--- config.mk ---
export PLATFORM = asap7
export DESIGN_NAME = mini_src_control_unit
export DESIGN_NICKNAME = d
export VERILOG_FILES = /design/src/rtl/mini_src_control_unit.sv
export SDC_FILE = /design/constraint.sdc
export NUM_CORES = 1
export LEC_CHECK = 0
export BUFFER_PORTS_ARGS = -buffer_cell BUFx4_ASAP7_75t_R
export CAP_MARGIN = 30
export CORE_MARGIN = 1.2
export CORE_UTILIZATION = 35
export CORNER = WC
export DETAILED_ROUTE_END_ITERATION = 8
export GPL_ROUTABILITY_DRIVEN = 0
export GPL_TIMING_DRIVEN = 0
export HOLD_SLACK_MARGIN = 10.0
export PLACE_DENSITY = 0.71
export SLEW_MARGIN = 0
export SYNTH_ARGS = -nofsm -noshare
export SYNTH_HDL_FRONTEND = slang
export SYNTH_SLANG_ARGS = --single-unit
--- constraint.sdc ---
# times in ps, capacitances in fF
create_clock -name Clock -period 325 [get_ports Clock]
set_input_delay 32.5 -clock Clock [delete_from_list [all_inputs] [get_ports Clock]]
set_output_delay 32.5 -clock Clock [all_outputs]
set_load 2 [all_outputs]
--- src/rtl/mini_src_control_unit.sv ---
// Hardwired Moore control sequencer for the Mini SRC datapath.
// Steps fetch/decode/execute T-states and decodes state + opcode into control strobes.
module mini_src_control_unit #(
  parameter int unsigned MEM_WAIT        = 0,
  parameter bit          HALT_ON_ILLEGAL = 1'b0
) (
  input  logic        Clock,
  input  logic        Clear,
  input  logic [31:0] ir,
  input  logic        con_ff,
  input  logic        Stop,
  output logic        PCout, Zlowout, Zhighout, MDRout, LOout, HIout,
  output logic        PCin, IRin, MARin, MDRin, Yin, Zin, LOin, HIin, CONin,
  output logic        AND, ADD, SUB, MUL, DIV, SHR, SHRA, SHL, ROR, ROL, OR, NEG, NOT, IncPC,
  output logic        Read, Write,
  output logic        Gra, Grb, Grc, Rin, Rout, BAout, Cout,
  output logic        Run,
  output logic        Illegal
);

  localparam logic [3:0] S_RST     = 4'd0;
  localparam logic [3:0] S_FETCH0  = 4'd1;
  localparam logic [3:0] S_FETCH1  = 4'd2;
  localparam logic [3:0] S_FETCH1W = 4'd3;
  localparam logic [3:0] S_FETCH2  = 4'd4;
  localparam logic [3:0] S_T3      = 4'd5;
  localparam logic [3:0] S_T4      = 4'd6;
  localparam logic [3:0] S_T5      = 4'd7;
  localparam logic [3:0] S_T6      = 4'd8;
  localparam logic [3:0] S_T6W     = 4'd9;
  localparam logic [3:0] S_T7      = 4'd10;
  localparam logic [3:0] S_HALT    = 4'd11;

  localparam logic [4:0] OP_LD   = 5'b00000;
  localparam logic [4:0] OP_LDI  = 5'b00001;
  localparam logic [4:0] OP_ST   = 5'b00010;
  localparam logic [4:0] OP_ADD  = 5'b00011;
  localparam logic [4:0] OP_SUB  = 5'b00100;
  localparam logic [4:0] OP_AND  = 5'b00101;
  localparam logic [4:0] OP_OR   = 5'b00110;
  localparam logic [4:0] OP_ROR  = 5'b00111;
  localparam logic [4:0] OP_ROL  = 5'b01000;
  localparam logic [4:0] OP_SHR  = 5'b01001;
  localparam logic [4:0] OP_SHRA = 5'b01010;
  localparam logic [4:0] OP_SHL  = 5'b01011;
  localparam logic [4:0] OP_ADDI = 5'b01100;
  localparam logic [4:0] OP_ANDI = 5'b01101;
  localparam logic [4:0] OP_ORI  = 5'b01110;
  localparam logic [4:0] OP_DIV  = 5'b01111;
  localparam logic [4:0] OP_MUL  = 5'b10000;
  localparam logic [4:0] OP_NEG  = 5'b10001;
  localparam logic [4:0] OP_NOT  = 5'b10010;
  localparam logic [4:0] OP_BR   = 5'b10011;
  localparam logic [4:0] OP_JR   = 5'b10100;
  localparam logic [4:0] OP_MFHI = 5'b11000;
  localparam logic [4:0] OP_MFLO = 5'b11001;
  localparam logic [4:0] OP_NOP  = 5'b11010;
  localparam logic [4:0] OP_HALT = 5'b11011;

  // Counter reload for N hold cycles counts N-1 down to 0.
  localparam bit         HAS_WAIT  = (MEM_WAIT != 0);
  localparam logic [3:0] WAIT_LOAD = 4'(HAS_WAIT ? MEM_WAIT - 1 : 0);

  logic [3:0] state_q, state_d;
  logic [3:0] wait_q, wait_d;
  logic [4:0] op;
  logic       is_ralu, is_ialu, is_ld, is_ldi, is_st, is_muldiv, is_negnot;
  logic       is_br, is_jr, is_mfhi, is_mflo, is_nop, is_halt, is_illegal;
  logic       last_t3, alu_en;
  logic [3:0] fetch_next;
  logic       unused_ir;

  assign op         = ir[31:27];
  assign unused_ir  = ^ir[26:0];
  assign is_ralu    = op inside {[OP_ADD:OP_SHL]};
  assign is_ialu    = op inside {[OP_ADDI:OP_ORI]};
  assign is_ld      = (op == OP_LD);
  assign is_ldi     = (op == OP_LDI);
  assign is_st      = (op == OP_ST);
  assign is_muldiv  = (op == OP_MUL) || (op == OP_DIV);
  assign is_negnot  = (op == OP_NEG) || (op == OP_NOT);
  assign is_br      = (op == OP_BR);
  assign is_jr      = (op == OP_JR);
  assign is_mfhi    = (op == OP_MFHI);
  assign is_mflo    = (op == OP_MFLO);
  assign is_nop     = (op == OP_NOP);
  assign is_halt    = (op == OP_HALT);
  assign is_illegal = !(is_ralu || is_ialu || is_ld || is_ldi || is_st || is_muldiv ||
                        is_negnot || is_br || is_jr || is_mfhi || is_mflo || is_nop || is_halt);
  assign last_t3    = is_jr || is_mfhi || is_mflo || is_nop || is_illegal;
  // Stop is honoured only at instruction boundaries, never straight out of RST.
  assign fetch_next = Stop ? S_HALT : S_FETCH0;

  always_ff @(posedge Clock) begin
    if (Clear) begin
      state_q <= S_RST;
      wait_q  <= 4'd0;
    end else begin
      state_q <= state_d;
      wait_q  <= wait_d;
    end
  end

  always_comb begin
    state_d = state_q;
    wait_d  = wait_q;
    case (state_q)
      S_RST:    state_d = S_FETCH0;
      S_FETCH0: state_d = S_FETCH1;
      S_FETCH1: begin
        if (HAS_WAIT) begin
          state_d = S_FETCH1W;
          wait_d  = WAIT_LOAD;
        end else begin
          state_d = S_FETCH2;
        end
      end
      S_FETCH1W: begin
        if (wait_q == 4'd0) state_d = S_FETCH2;
        else                wait_d  = wait_q - 4'd1;
      end
      S_FETCH2: state_d = S_T3;
      S_T3: begin
        if (is_halt || (is_illegal && HALT_ON_ILLEGAL)) state_d = S_HALT;
        else if (last_t3)                               state_d = fetch_next;
        else                                            state_d = S_T4;
      end
      S_T4: state_d = is_negnot ? fetch_next : S_T5;
      S_T5: state_d = (is_ralu || is_ialu || is_ldi) ? fetch_next : S_T6;
      S_T6: begin
        if (!is_ld) begin
          state_d = fetch_next;
        end else if (HAS_WAIT) begin
          state_d = S_T6W;
          wait_d  = WAIT_LOAD;
        end else begin
          state_d = S_T7;
        end
      end
      S_T6W: begin
        if (wait_q == 4'd0) state_d = S_T7;
        else                wait_d  = wait_q - 4'd1;
      end
      S_T7:    state_d = fetch_next;
      S_HALT:  state_d = S_HALT;
      default: state_d = S_RST;
    endcase
  end

  always_comb begin
    {PCout, Zlowout, Zhighout, MDRout, LOout, HIout} = '0;
    {PCin, IRin, MARin, MDRin, Yin, Zin, LOin, HIin, CONin} = '0;
    {AND, ADD, SUB, MUL, DIV, SHR, SHRA, SHL, ROR, ROL, OR, NEG, NOT, IncPC} = '0;
    {Read, Write, Gra, Grb, Grc, Rin, Rout, BAout, Cout, Illegal} = '0;
    alu_en = 1'b0;
    Run    = (state_q != S_RST) && (state_q != S_HALT);
    case (state_q)
      S_FETCH0:  begin PCout = 1'b1; MARin = 1'b1; IncPC = 1'b1; Zin = 1'b1; end
      S_FETCH1:  begin Zlowout = 1'b1; PCin = 1'b1; Read = 1'b1; MDRin = 1'b1; end
      S_FETCH1W: begin Read = 1'b1; MDRin = 1'b1; end
      S_FETCH2:  begin MDRout = 1'b1; IRin = 1'b1; end
      S_T3: begin
        if (is_ralu || is_ialu)            begin Grb = 1'b1; Rout = 1'b1; Yin = 1'b1; end
        if (is_ld || is_ldi || is_st)      begin Grb = 1'b1; BAout = 1'b1; Yin = 1'b1; end
        if (is_muldiv)                     begin Gra = 1'b1; Rout = 1'b1; Yin = 1'b1; end
        if (is_negnot)                     begin Grb = 1'b1; Rout = 1'b1; Zin = 1'b1; alu_en = 1'b1; end
        if (is_br)                         begin Gra = 1'b1; Rout = 1'b1; CONin = 1'b1; end
        if (is_jr)                         begin Gra = 1'b1; Rout = 1'b1; PCin = 1'b1; end
        if (is_mfhi)                       begin HIout = 1'b1; Gra = 1'b1; Rin = 1'b1; end
        if (is_mflo)                       begin LOout = 1'b1; Gra = 1'b1; Rin = 1'b1; end
        Illegal = is_illegal;
      end
      S_T4: begin
        if (is_ralu)                       begin Grc = 1'b1; Rout = 1'b1; Zin = 1'b1; alu_en = 1'b1; end
        if (is_ialu)                       begin Cout = 1'b1; Zin = 1'b1; alu_en = 1'b1; end
        if (is_ld || is_ldi || is_st)      begin Cout = 1'b1; ADD = 1'b1; Zin = 1'b1; end
        if (is_muldiv)                     begin Grb = 1'b1; Rout = 1'b1; Zin = 1'b1; alu_en = 1'b1; end
        if (is_negnot)                     begin Zlowout = 1'b1; Gra = 1'b1; Rin = 1'b1; end
        if (is_br)                         begin PCout = 1'b1; Yin = 1'b1; end
      end
      S_T5: begin
        if (is_ralu || is_ialu || is_ldi)  begin Zlowout = 1'b1; Gra = 1'b1; Rin = 1'b1; end
        if (is_ld || is_st)                begin Zlowout = 1'b1; MARin = 1'b1; end
        if (is_muldiv)                     begin Zlowout = 1'b1; LOin = 1'b1; end
        if (is_br)                         begin Cout = 1'b1; ADD = 1'b1; Zin = 1'b1; end
      end
      S_T6: begin
        if (is_ld)                         begin Read = 1'b1; MDRin = 1'b1; end
        if (is_st)                         begin Gra = 1'b1; Rout = 1'b1; Write = 1'b1; end
        if (is_muldiv)                     begin Zhighout = 1'b1; HIin = 1'b1; end
        if (is_br && con_ff)               begin Zlowout = 1'b1; PCin = 1'b1; end
      end
      S_T6W: begin Read = 1'b1; MDRin = 1'b1; end
      S_T7:  begin MDRout = 1'b1; Gra = 1'b1; Rin = 1'b1; end
      default: ;
    endcase
    if (alu_en) begin
      case (op)
        OP_ADD, OP_ADDI: ADD  = 1'b1;
        OP_SUB:          SUB  = 1'b1;
        OP_AND, OP_ANDI: AND  = 1'b1;
        OP_OR, OP_ORI:   OR   = 1'b1;
        OP_ROR:          ROR  = 1'b1;
        OP_ROL:          ROL  = 1'b1;
        OP_SHR:          SHR  = 1'b1;
        OP_SHRA:         SHRA = 1'b1;
        OP_SHL:          SHL  = 1'b1;
        OP_MUL:          MUL  = 1'b1;
        OP_DIV:          DIV  = 1'b1;
        OP_NEG:          NEG  = 1'b1;
        OP_NOT:          NOT  = 1'b1;
        default: ;
      endcase
    end
  end

endmodule

==> out/metrics.yaml, run 1 <==
status: "finished with violations"
violations: "negative setup slack"
ys_seq_area_frac: 0.122
dr_wl_m3_um: 293
track_usage: 0.0774
maxSlewHeadroom: 0.727
synthTopCellsByCount: "23 x AND3x1, 20 x AND2x2, 12 x AO21x1, 12 x OA21x2"
clkSlewWorstSetupHoldPaths_ps: 24
dp_cells: 273
num_vias: 2108
rsz0062_at_grt: "true"
fin_crit_sh: 1.38
dieWidth_um: 9.78
hold_slack_ps: 22.3
drc_errors: 0
hold_violations: 0
power.density_nw_per_um2: 4330
cp-start-kind: "register"
dpl-instance-area_sq_um: 25.5
drv_cap: 0
ys_warn_count: 1
die_h_um: 9.78
tns_ps: -4390
grt_pass1_vias: 2015
async_reset_ff_frac: 0
drtIter0Drc: 44
power_leakage_nw: 703
fin_nets: 297
die_area_sq_um: 95.7
post-route-util: 0.627
synth_area_leaders: "DFFHQNx1 12%, AND3x1 11%, AND2x2 9.2%, OA21x2 6.4%, AO21x1 5.5%"
fmax_mhz: 2230
fin_cells: 311
crit_arrival_ps: 417
fp-row-count: 26
syn_nets: 212
crit_fanout: 5
synth.avg_cell_area_sq_um: 0.108
yosysTopAreaCell: "DFFHQNx1"
synth_top_cell_area_share: 0.122
wl_m2_um: 207
cts_buffers: 3
setup_slack_ps: -124
cts_root_buffer: "BUFx2"
synth_area_sq_um: 19.1
clock-sinks: 8
synth_cells: 176
slew_violations: 0
cts_max_level: 1
port_buffers: 45
synth_most_common_cell: "AND3x1"
crit_path_end_kind: "output port"
ys_types: 36
drive_gt1_frac: 0.695
cts_max_path_buffers: 2
place_ws_ps: -109
wl_per_cell_um: 1.96
ant_nets: 0
wl_m4_um: 78
critical_path_class: "register to output port"
clk_latency_ps: 55
dp_hpwl_um: 399
avgViaCountPerCell: 6.78
synth-seq-cells: 8
drtPass1Iterations: 2
min_period_ps: 449
grt_start_max_net_pins: 11
min_path_type: "input pin to register"
core_sq_um: 51.2
required_ps: 293
io_pins: 76
vdd_ir_drop_max_mv: 0.973
cts_tree: "built"
n_antenna_cell: 0
setup_viol: 48
tightest_slew_ps: 87.3
grt_overflow: 0
final_area_sq_um: 32.1
grt_pass1_wl_um: 986
start_util: 0.373
ys_dominant_reg_cell: "DFFHQNx1"
skew_ps: 2.86
total_power_uw: 139
wirelength_um: 610
area_growth_pct: 68.1
worst max-delay path: stages (launching register included):
cell and delay [ps]:
DFFHQNx1 99, INVx2 28, AND4x2 70, OA21x2 43, OA21x2 40, AND4x2 53, BUFx6f 27
sequential cells by signal, summed over array words and instances (netlist names):
| signal | flops |
|---|---|
| state_q | 4 |
| wait_q | 4 |
what timing repair did:
| action | 4_1_cts | 5_1_grt |
|---|---|---|
| cloned | 1 | 0 |
| setup buffers | 31 | 9 |
| hold buffers | 1 | 0 |
| resized for setup | 121 | 10 |
| endpoints found under the setup margin | 47 | 48 |
| endpoints found under the hold margin | 2 | 0 |
| pin swaps | 21 | 16 |
cell families (layout without fill, tap and decap cells):
| family | Yosys count | after routing | synth area share |
|---|---|---|---|
| buffers and inverters | 31 | 114 | 0.126 |
| AO/OA/AOI/OAI | 48 | 48 | 0.290 |
| XOR/XNOR | 4 | 4 | 0.0344 |
| AND/OR/NAND/NOR | 85 | 85 | 0.428 |
| flip-flops | 8 | 8 | 0.122 |
layout by cell type, fill, tap and decap left out, types with 5 or more instances in the layout:
cell	Yosys	final
AND2x2	20	12
AND2x4	0	8
AND3x1	23	15
AND3x4	0	5
AND4x2	6	8
AO21x1	12	12
AO32x1	5	5
BUFx2	10	22
BUFx3	3	17
BUFx4	0	7
BUFx6f	5	55
DFFHQNx1	8	8
INVx1	10	5
INVx2	1	6
NAND2x1	5	5
OA211x2	8	8
OA21x2	12	12
OR2x2	6	6
OR3x1	7	7
power breakdown:
part | internal, mW | switching (mW) | leakage, nW
clock | 0.00733 | 0.00777 | 2.83
sequential | 0.0261 | 0.00176 | 20.8
combinational | 0.0547 | 0.0406 | 679
total | 0.0881 | 0.0501 | 703
area by class of cell:
cell class | count | area (sq um)
timing repair buffer | 84 | 10.1
multi-input combinational | 137 | 15.6
fill | 253 | 19.1
sequential | 8 | 2.33
tap | 52 | 1.52
clock buffer | 3 | 0.219
inverter | 12 | 0.642
buffer | 15 | 1.66
worst paths after layout:
path              start         end  slack, ps  depth (start not counted)
max          state_q[1]         ROR       -124                          6
min               Clear   wait_q[3]         22                          3
max reg2reg  state_q[1]  state_q[1]        -92                          8
min reg2reg   wait_q[3]   wait_q[3]         78                          1
per-layer routing:
| layer | vias up | share of wire | track usage |
|---|---|---|---|
| M1 | 806 | - | - |
| M2 | 1076 | 0.34 | 0.163 |
| M3 | 189 | 0.48 | 0.154 |
| M4 | 37 | 0.13 | 0.0225 |
| M5 | 0 | 0.049 | 0.0363 |
| M6 | 0 | 0 | 0 |
| M7 | - | 0 | 0 |
Power figures use the tool's default switching activity.
==> run 2, diff against run 1 <==
--- a/config.mk
+++ b/config.mk
@@ -5,16 +5,16 @@
 export SDC_FILE = /design/constraint.sdc
 export NUM_CORES = 1
 export LEC_CHECK = 0
-export BUFFER_PORTS_ARGS = -buffer_cell BUFx4_ASAP7_75t_R
 export CAP_MARGIN = 30
 export CORE_MARGIN = 1.2
 export CORE_UTILIZATION = 35
 export CORNER = WC
 export DETAILED_ROUTE_END_ITERATION = 8
+export DONT_BUFFER_PORTS = 1
 export GPL_ROUTABILITY_DRIVEN = 0
 export GPL_TIMING_DRIVEN = 0
 export HOLD_SLACK_MARGIN = 10.0
-export PLACE_DENSITY = 0.71
+export PLACE_DENSITY = 0.58
 export SLEW_MARGIN = 0
 export SYNTH_ARGS = -nofsm -noshare
 export SYNTH_HDL_FRONTEND = slang
==> run 2 against run 1 <==
  * Non-clock buffer count decreased by 45
  * Clock-buffer cell count unchanged
  * Critical endpoint unchanged
  * Fmax increased by 5.5%
  * Highest routed layer unchanged
  * Final area decreased by 20%
  * Largest cell class unchanged
  * Hold slack got worse by 6.5 ps
  * Critical path depth decreased by 1
  * Routed wire length decreased by 3.3%
  * Sequential power about the same
  * Final cell count decreased by 14%
  * Clock power decreased by 5%
  * The run still ends with negative setup slack unresolved
==> out/metrics.yaml, run 2 (synthesized netlist as in run 1, its figures left out) <==
start_util: 0.373
final_area_sq_um: 25.6
slew_violations: 0
num_vias: 1933
drv_cap: 0
power.density_nw_per_um2: 4370
grt_pass1_wl_um: 909
setup_viol: 48
cts_root_buffer: "BUFx2"
startpoint: "state_q[1]"
tightest_slew_ps: 80.3
fmax_mhz: 2350
area_growth_pct: 34.1
fin_crit_sh: 1.31
crit_chain: "INVx2 > AND4x2 > OA21x2 > OA21x2 > AND4x2"
required_ps: 293
p_sw_frac: 0.387
grt_overflow: 0
comb_power_share: 0.623
pwr-share-clk: 0.129
cts_max_path_buffers: 2
n_antenna_cell: 0
rsz0062_at_grt: "true"
die_area_sq_um: 95.7
fin_cells: 266
dpl-instance-area_sq_um: 20.9
dieWidth_um: 9.78
core_sq_um: 51.2
clkSlewWorstSetupHoldPaths_ps: 21
violations: "negative setup slack"
grt_start_max_net_pins: 11
critical_path_class: "register to output port"
drtIter0Drc: 36
avgViaCountPerCell: 7.27
track_usage: 0.0722
r2r_start: "state_q[3]"
cp_top_family: "simple AND/OR/NAND/NOR gates"
skew_ps: 4.29
total_power_uw: 112
cts_max_level: 1
io_pins: 76
die_h_um: 9.78
grt_pass1_vias: 1774
wirelength_um: 590
maxSlewHeadroom: 0.749
p_switching_uw: 43.3
clock-sinks: 8
vdd_ir_drop_max_mv: 1.21
critPathSlowestCell: "DFFHQNx1"
min_period_ps: 426
slowest_delay_ps: 96
port_buffers: 0
wl_per_cell_um: 2.22
fp-row-count: 26
crit_fanout: 5
drc_errors: 0
cts_buffers: 3
drtPass1Iterations: 4
p_seq_frac: 0.249
cp.buffers_inverters: 1
top_regs: "state_q (4), wait_q (4)"
hold_violations: 0
cts_tree: "built"
power_leakage_nw: 447
drive_gt1_frac: 0.640
min_path_type: "input pin to register"
ant_nets: 0
crit_arrival_ps: 394
intPower_uw: 68.1
final_cell_mix: "24 x BUFx2, 17 x BUFx3, 17 x AND2x2"
cp-start-kind: "register"
status: "finished with violations"
dp_hpwl_um: 411
min_from: "Stop"
dp_cells: 228
fin_nets: 252
final_common_cell: "BUFx2"
setup_slack_ps: -101
crit_path_end_kind: "output port"
clk_latency_ps: 54
-- run 2: cell types whose count changed in the layout (fill, tap and decap cells not counted), moves of 2 or more --
cell / previous run / this run
AND3x1: 15 / 13
AND2x4: 8 / 3
INVx2: 6 / 4
BUFx4: 7 / 0
AND2x2: 12 / 17
BUFx2: 22 / 24
BUFx6f: 55 / 15
AND3x4: 5 / 8
-- run 2: routing by layer --
metal,wire length (um),up-vias,GRT usage
M1,-,714,-
M2,210,1021,0.158
M3,279,171,0.147
M4,78,27,0.0271
M5,21,0,0.0160
M6,0,0,0
M7,0,-,0
-- run 2: area by class of cell --
class	instances	area, sq um
Buffer	18	2.04
Clock buffer	3	0.219
Fill cell	274	25.6
Inverter	12	0.656
Multi-Input combinational cell	137	15.5
Sequential cell	8	2.33
Tap cell	52	1.52
Timing Repair Buffer	36	3.28
-- run 2: power groups by stage --
| stage | sequential, mW | combinational (mW) | clock, mW |
|---|---|---|---|
| after CTS | 0.0278 | 0.0653 | 0.0143 |
| after global placement | 0.0291 | 0.0531 | 0 |
| final | 0.0278 | 0.0696 | 0.0144 |
| after floorplan | 0.0289 | 0.0476 | 0 |
| after detailed placement | 0.0291 | 0.0534 | 0 |
| after global routing | 0.0279 | 0.0724 | 0.0152 |
-- run 2: through the flow --
| step | setup WS, ps | setup TNS, ps | hold WS, ps | util |
|---|---|---|---|---|
| after floorplan | -49.0 | -877 | 25.5 | - |
| after global placement | -75.6 | -1749 | 26.1 | 0.409 |
| after detailed placement | -79.2 | -1878 | 26.6 | 0.409 |
| after CTS | -93.5 | -2970 | 15.5 | 0.489 |
| after global routing | -109 | -3748 | 13.5 | 0.500 |
| final | -101 | -3297 | 15.8 | 0.500 |
-- run 2: timing repair --
action	CTS	global route
hold endpoints to repair	4	0
resized for setup	44	11
endpoints found under the setup margin	47	48
setup buffers	28	7
hold buffers	3	0
pin swaps	21	16
-- run 2: worst register-to-register path: stages, from the launching register on --
cell and delay [ps]:
DFFHQNx1 90, BUFx3 43, BUFx6f 26, XNOR2x2 49
OR4x1 75, NOR2x1 33, XNOR2x2 60, AND2x2 29
-- run 2: worst paths after layout --
| kind | slack (ps) | endpoint | cells after the start |
|---|---|---|---|
| worst max register to register | -83 | wait_q[2] | 7 |
| worst max-delay path | -101 | ROR | 5 |
| worst min register to register | 80 | wait_q[3] | 1 |
| worst min-delay path | 16 | state_q[3] | 2 |
==> run 3, diff against run 2 <==
--- a/config.mk
+++ b/config.mk
@@ -14,7 +14,8 @@
 export GPL_ROUTABILITY_DRIVEN = 0
 export GPL_TIMING_DRIVEN = 0
 export HOLD_SLACK_MARGIN = 10.0
-export PLACE_DENSITY = 0.58
+export PLACE_DENSITY = 0.56
+export REMOVE_ABC_BUFFERS = 1
 export SLEW_MARGIN = 0
 export SYNTH_ARGS = -nofsm -noshare
 export SYNTH_HDL_FRONTEND = slang
==> constraint.sdc (replaced) <==
# times in ps, capacitances in fF
create_clock -name Clock -period 550 [get_ports Clock]
set_input_delay 55 -clock Clock [delete_from_list [all_inputs] [get_ports Clock]]
set_output_delay 55 -clock Clock [all_outputs]
set_load 2 [all_outputs]
==> run 3 against run 2 <==
  * The run now ends clean
  * Clock skew down 0.078 ps
  * Clock-buffer cell count unchanged
  * Final area down 25%
  * Routed wire length down 19%
  * Register-to-register slack better by 200 ps
  * Clock power down 38%
  * Total power down 53%
  * Worst setup slack better by 120 ps
  * Sequential power down 33%
  * Critical path depth unchanged
  * Utilization down 12 points
  * Critical endpoint unchanged
  * Largest power group unchanged
==> out/metrics.yaml, run 3 (synthesized netlist as in run 1, its figures left out) <==
status: "finished, final reports clean"
cp_top_family: "simple AND/OR/NAND/NOR gates"
drive_gt1_frac: 0.433
core_sq_um: 51.2
critical_path_class: "register to output port"
wirelength_um: 476
dp_hpwl_um: 361
final_common_cell: "AND3x1"
fin_crit_sh: 0.961
vdd_ir_drop_max_mv: 0.569
setup_viol: 0
io_pins: 76
grt_pass1_vias: 1429
area_growth_pct: 1.22
crit_arrival_ps: 474
power_leakage_nw: 263
power.density_nw_per_um2: 2700
slowest_delay_ps: 127
fin_nets: 202
crit_chain: "INVx1 > AND4x2 > OA21x2 > OA21x2 > AND4x2"
drtPass1Iterations: 4
num_vias: 1656
dpl-instance-area_sq_um: 18.8
avgViaCountPerCell: 7.67
fmax_mhz: 1890
crit_fanout: 12
clkSlewWorstSetupHoldPaths_ps: 26
die_h_um: 9.78
final_area_sq_um: 19.3
n_antenna_cell: 0
ant_nets: 0
drc_errors: 0
grt_start_max_net_pins: 18
cts_max_path_buffers: 2
cts_tree: "built"
drv_cap: 0
min_path_type: "input pin to register"
grt_overflow: 0
fp-row-count: 26
clock-sinks: 8
die_area_sq_um: 95.7
grt_pass1_wl_um: 733
cp.buffers_inverters: 1
wl_per_cell_um: 2.20
port_buffers: 0
cts_max_level: 1
skew_ps: 4.21
min_period_ps: 529
track_usage: 0.0575
critPathSlowestCell: "DFFHQNx2"
maxSlewHeadroom: 0.544
rsz0062_at_grt: "false"
crit_path_end_kind: "output port"
cts_root_buffer: "BUFx2"
slew_violations: 0
hold_violations: 0
cts_buffers: 3
top_regs: "state_q (4), wait_q (4)"
final_cell_mix: "23 x AND3x1, 20 x AND2x2, 12 x AO21x1, 12 x OA21x2, 10 x INVx1"
start_util: 0.373
cp-start-kind: "register"
drtIter0Drc: 96
required_ps: 495
dieWidth_um: 9.78
tns_ps: 0
clk_latency_ps: 56
tightest_slew_ps: 146
==> run 3: worst reg2reg max path, delay by kind of cell, from the launching register on <==
family	cells	stage delay (ps)
flops	1	133
compound gates	3	130
simple gates	1	84
buf+inv	1	65
==> run 3: power by group <==
group          switching (mW)  internal (mW)  total (mW)
logic                  0.0132         0.0111      0.0246
clock network         0.00464        0.00434     0.00898
registers             0.00285         0.0156      0.0185
total                  0.0207         0.0311      0.0521
==> run 3: area by class of cell <==
type	instances	area, sq um
fill	271	31.9
multi-input combinational	137	14.3
sequential	8	2.36
tap	52	1.52
inverter	12	0.569
timing repair buffer	4	0.306
clock buffer	3	0.219
==> run 3: worst paths after layout <==
kind              cells after the start  slack (ps)       start          to
setup / recovery                      5          21  state_q[1]         ROR
hold / removal                        2          16       Clear   wait_q[3]
setup reg to reg                      5         120  state_q[3]  state_q[1]
hold reg to reg                       1          79   wait_q[3]   wait_q[3]
==> run 3: routing by layer <==
metal / track usage / wire length, um / up-vias
M7: 0 / 0 / -
M2: 0.130 / 177 / 878
M4: 0.0287 / 68 / 26
M1: - / - / 615
M5: 0.0181 / 21 / 0
M3: 0.103 / 209 / 137
M6: 0 / 0 / 0
==> run 3: timing repair <==
item,4_1_cts,5_1_grt
gates resized for setup,0,2
endpoints found under the setup margin,0,7
hold buffers,1,0
setup buffers,0,3
hold endpoints to repair,2,0
==> run 3: through the flow <==
step / setup slack, ps / power (mW) / instances / utilization / hold WS, ps
6_report: 21.3 / 0.0521 / 216 / 0.377 / 15.6
3_3_place_gp: 76.4 / 0.0428 / 209 / 0.367 / 48.6
3_5_place_dp: 75.2 / 0.0428 / 209 / 0.367 / 49.2
5_1_grt: 7.84 / 0.0541 / 216 / 0.377 / 16.0
2_1_floorplan: 110 / 0.0398 / 157 / - / 48.0
4_1_cts: 10.3 / 0.0515 / 213 / 0.372 / 17.1
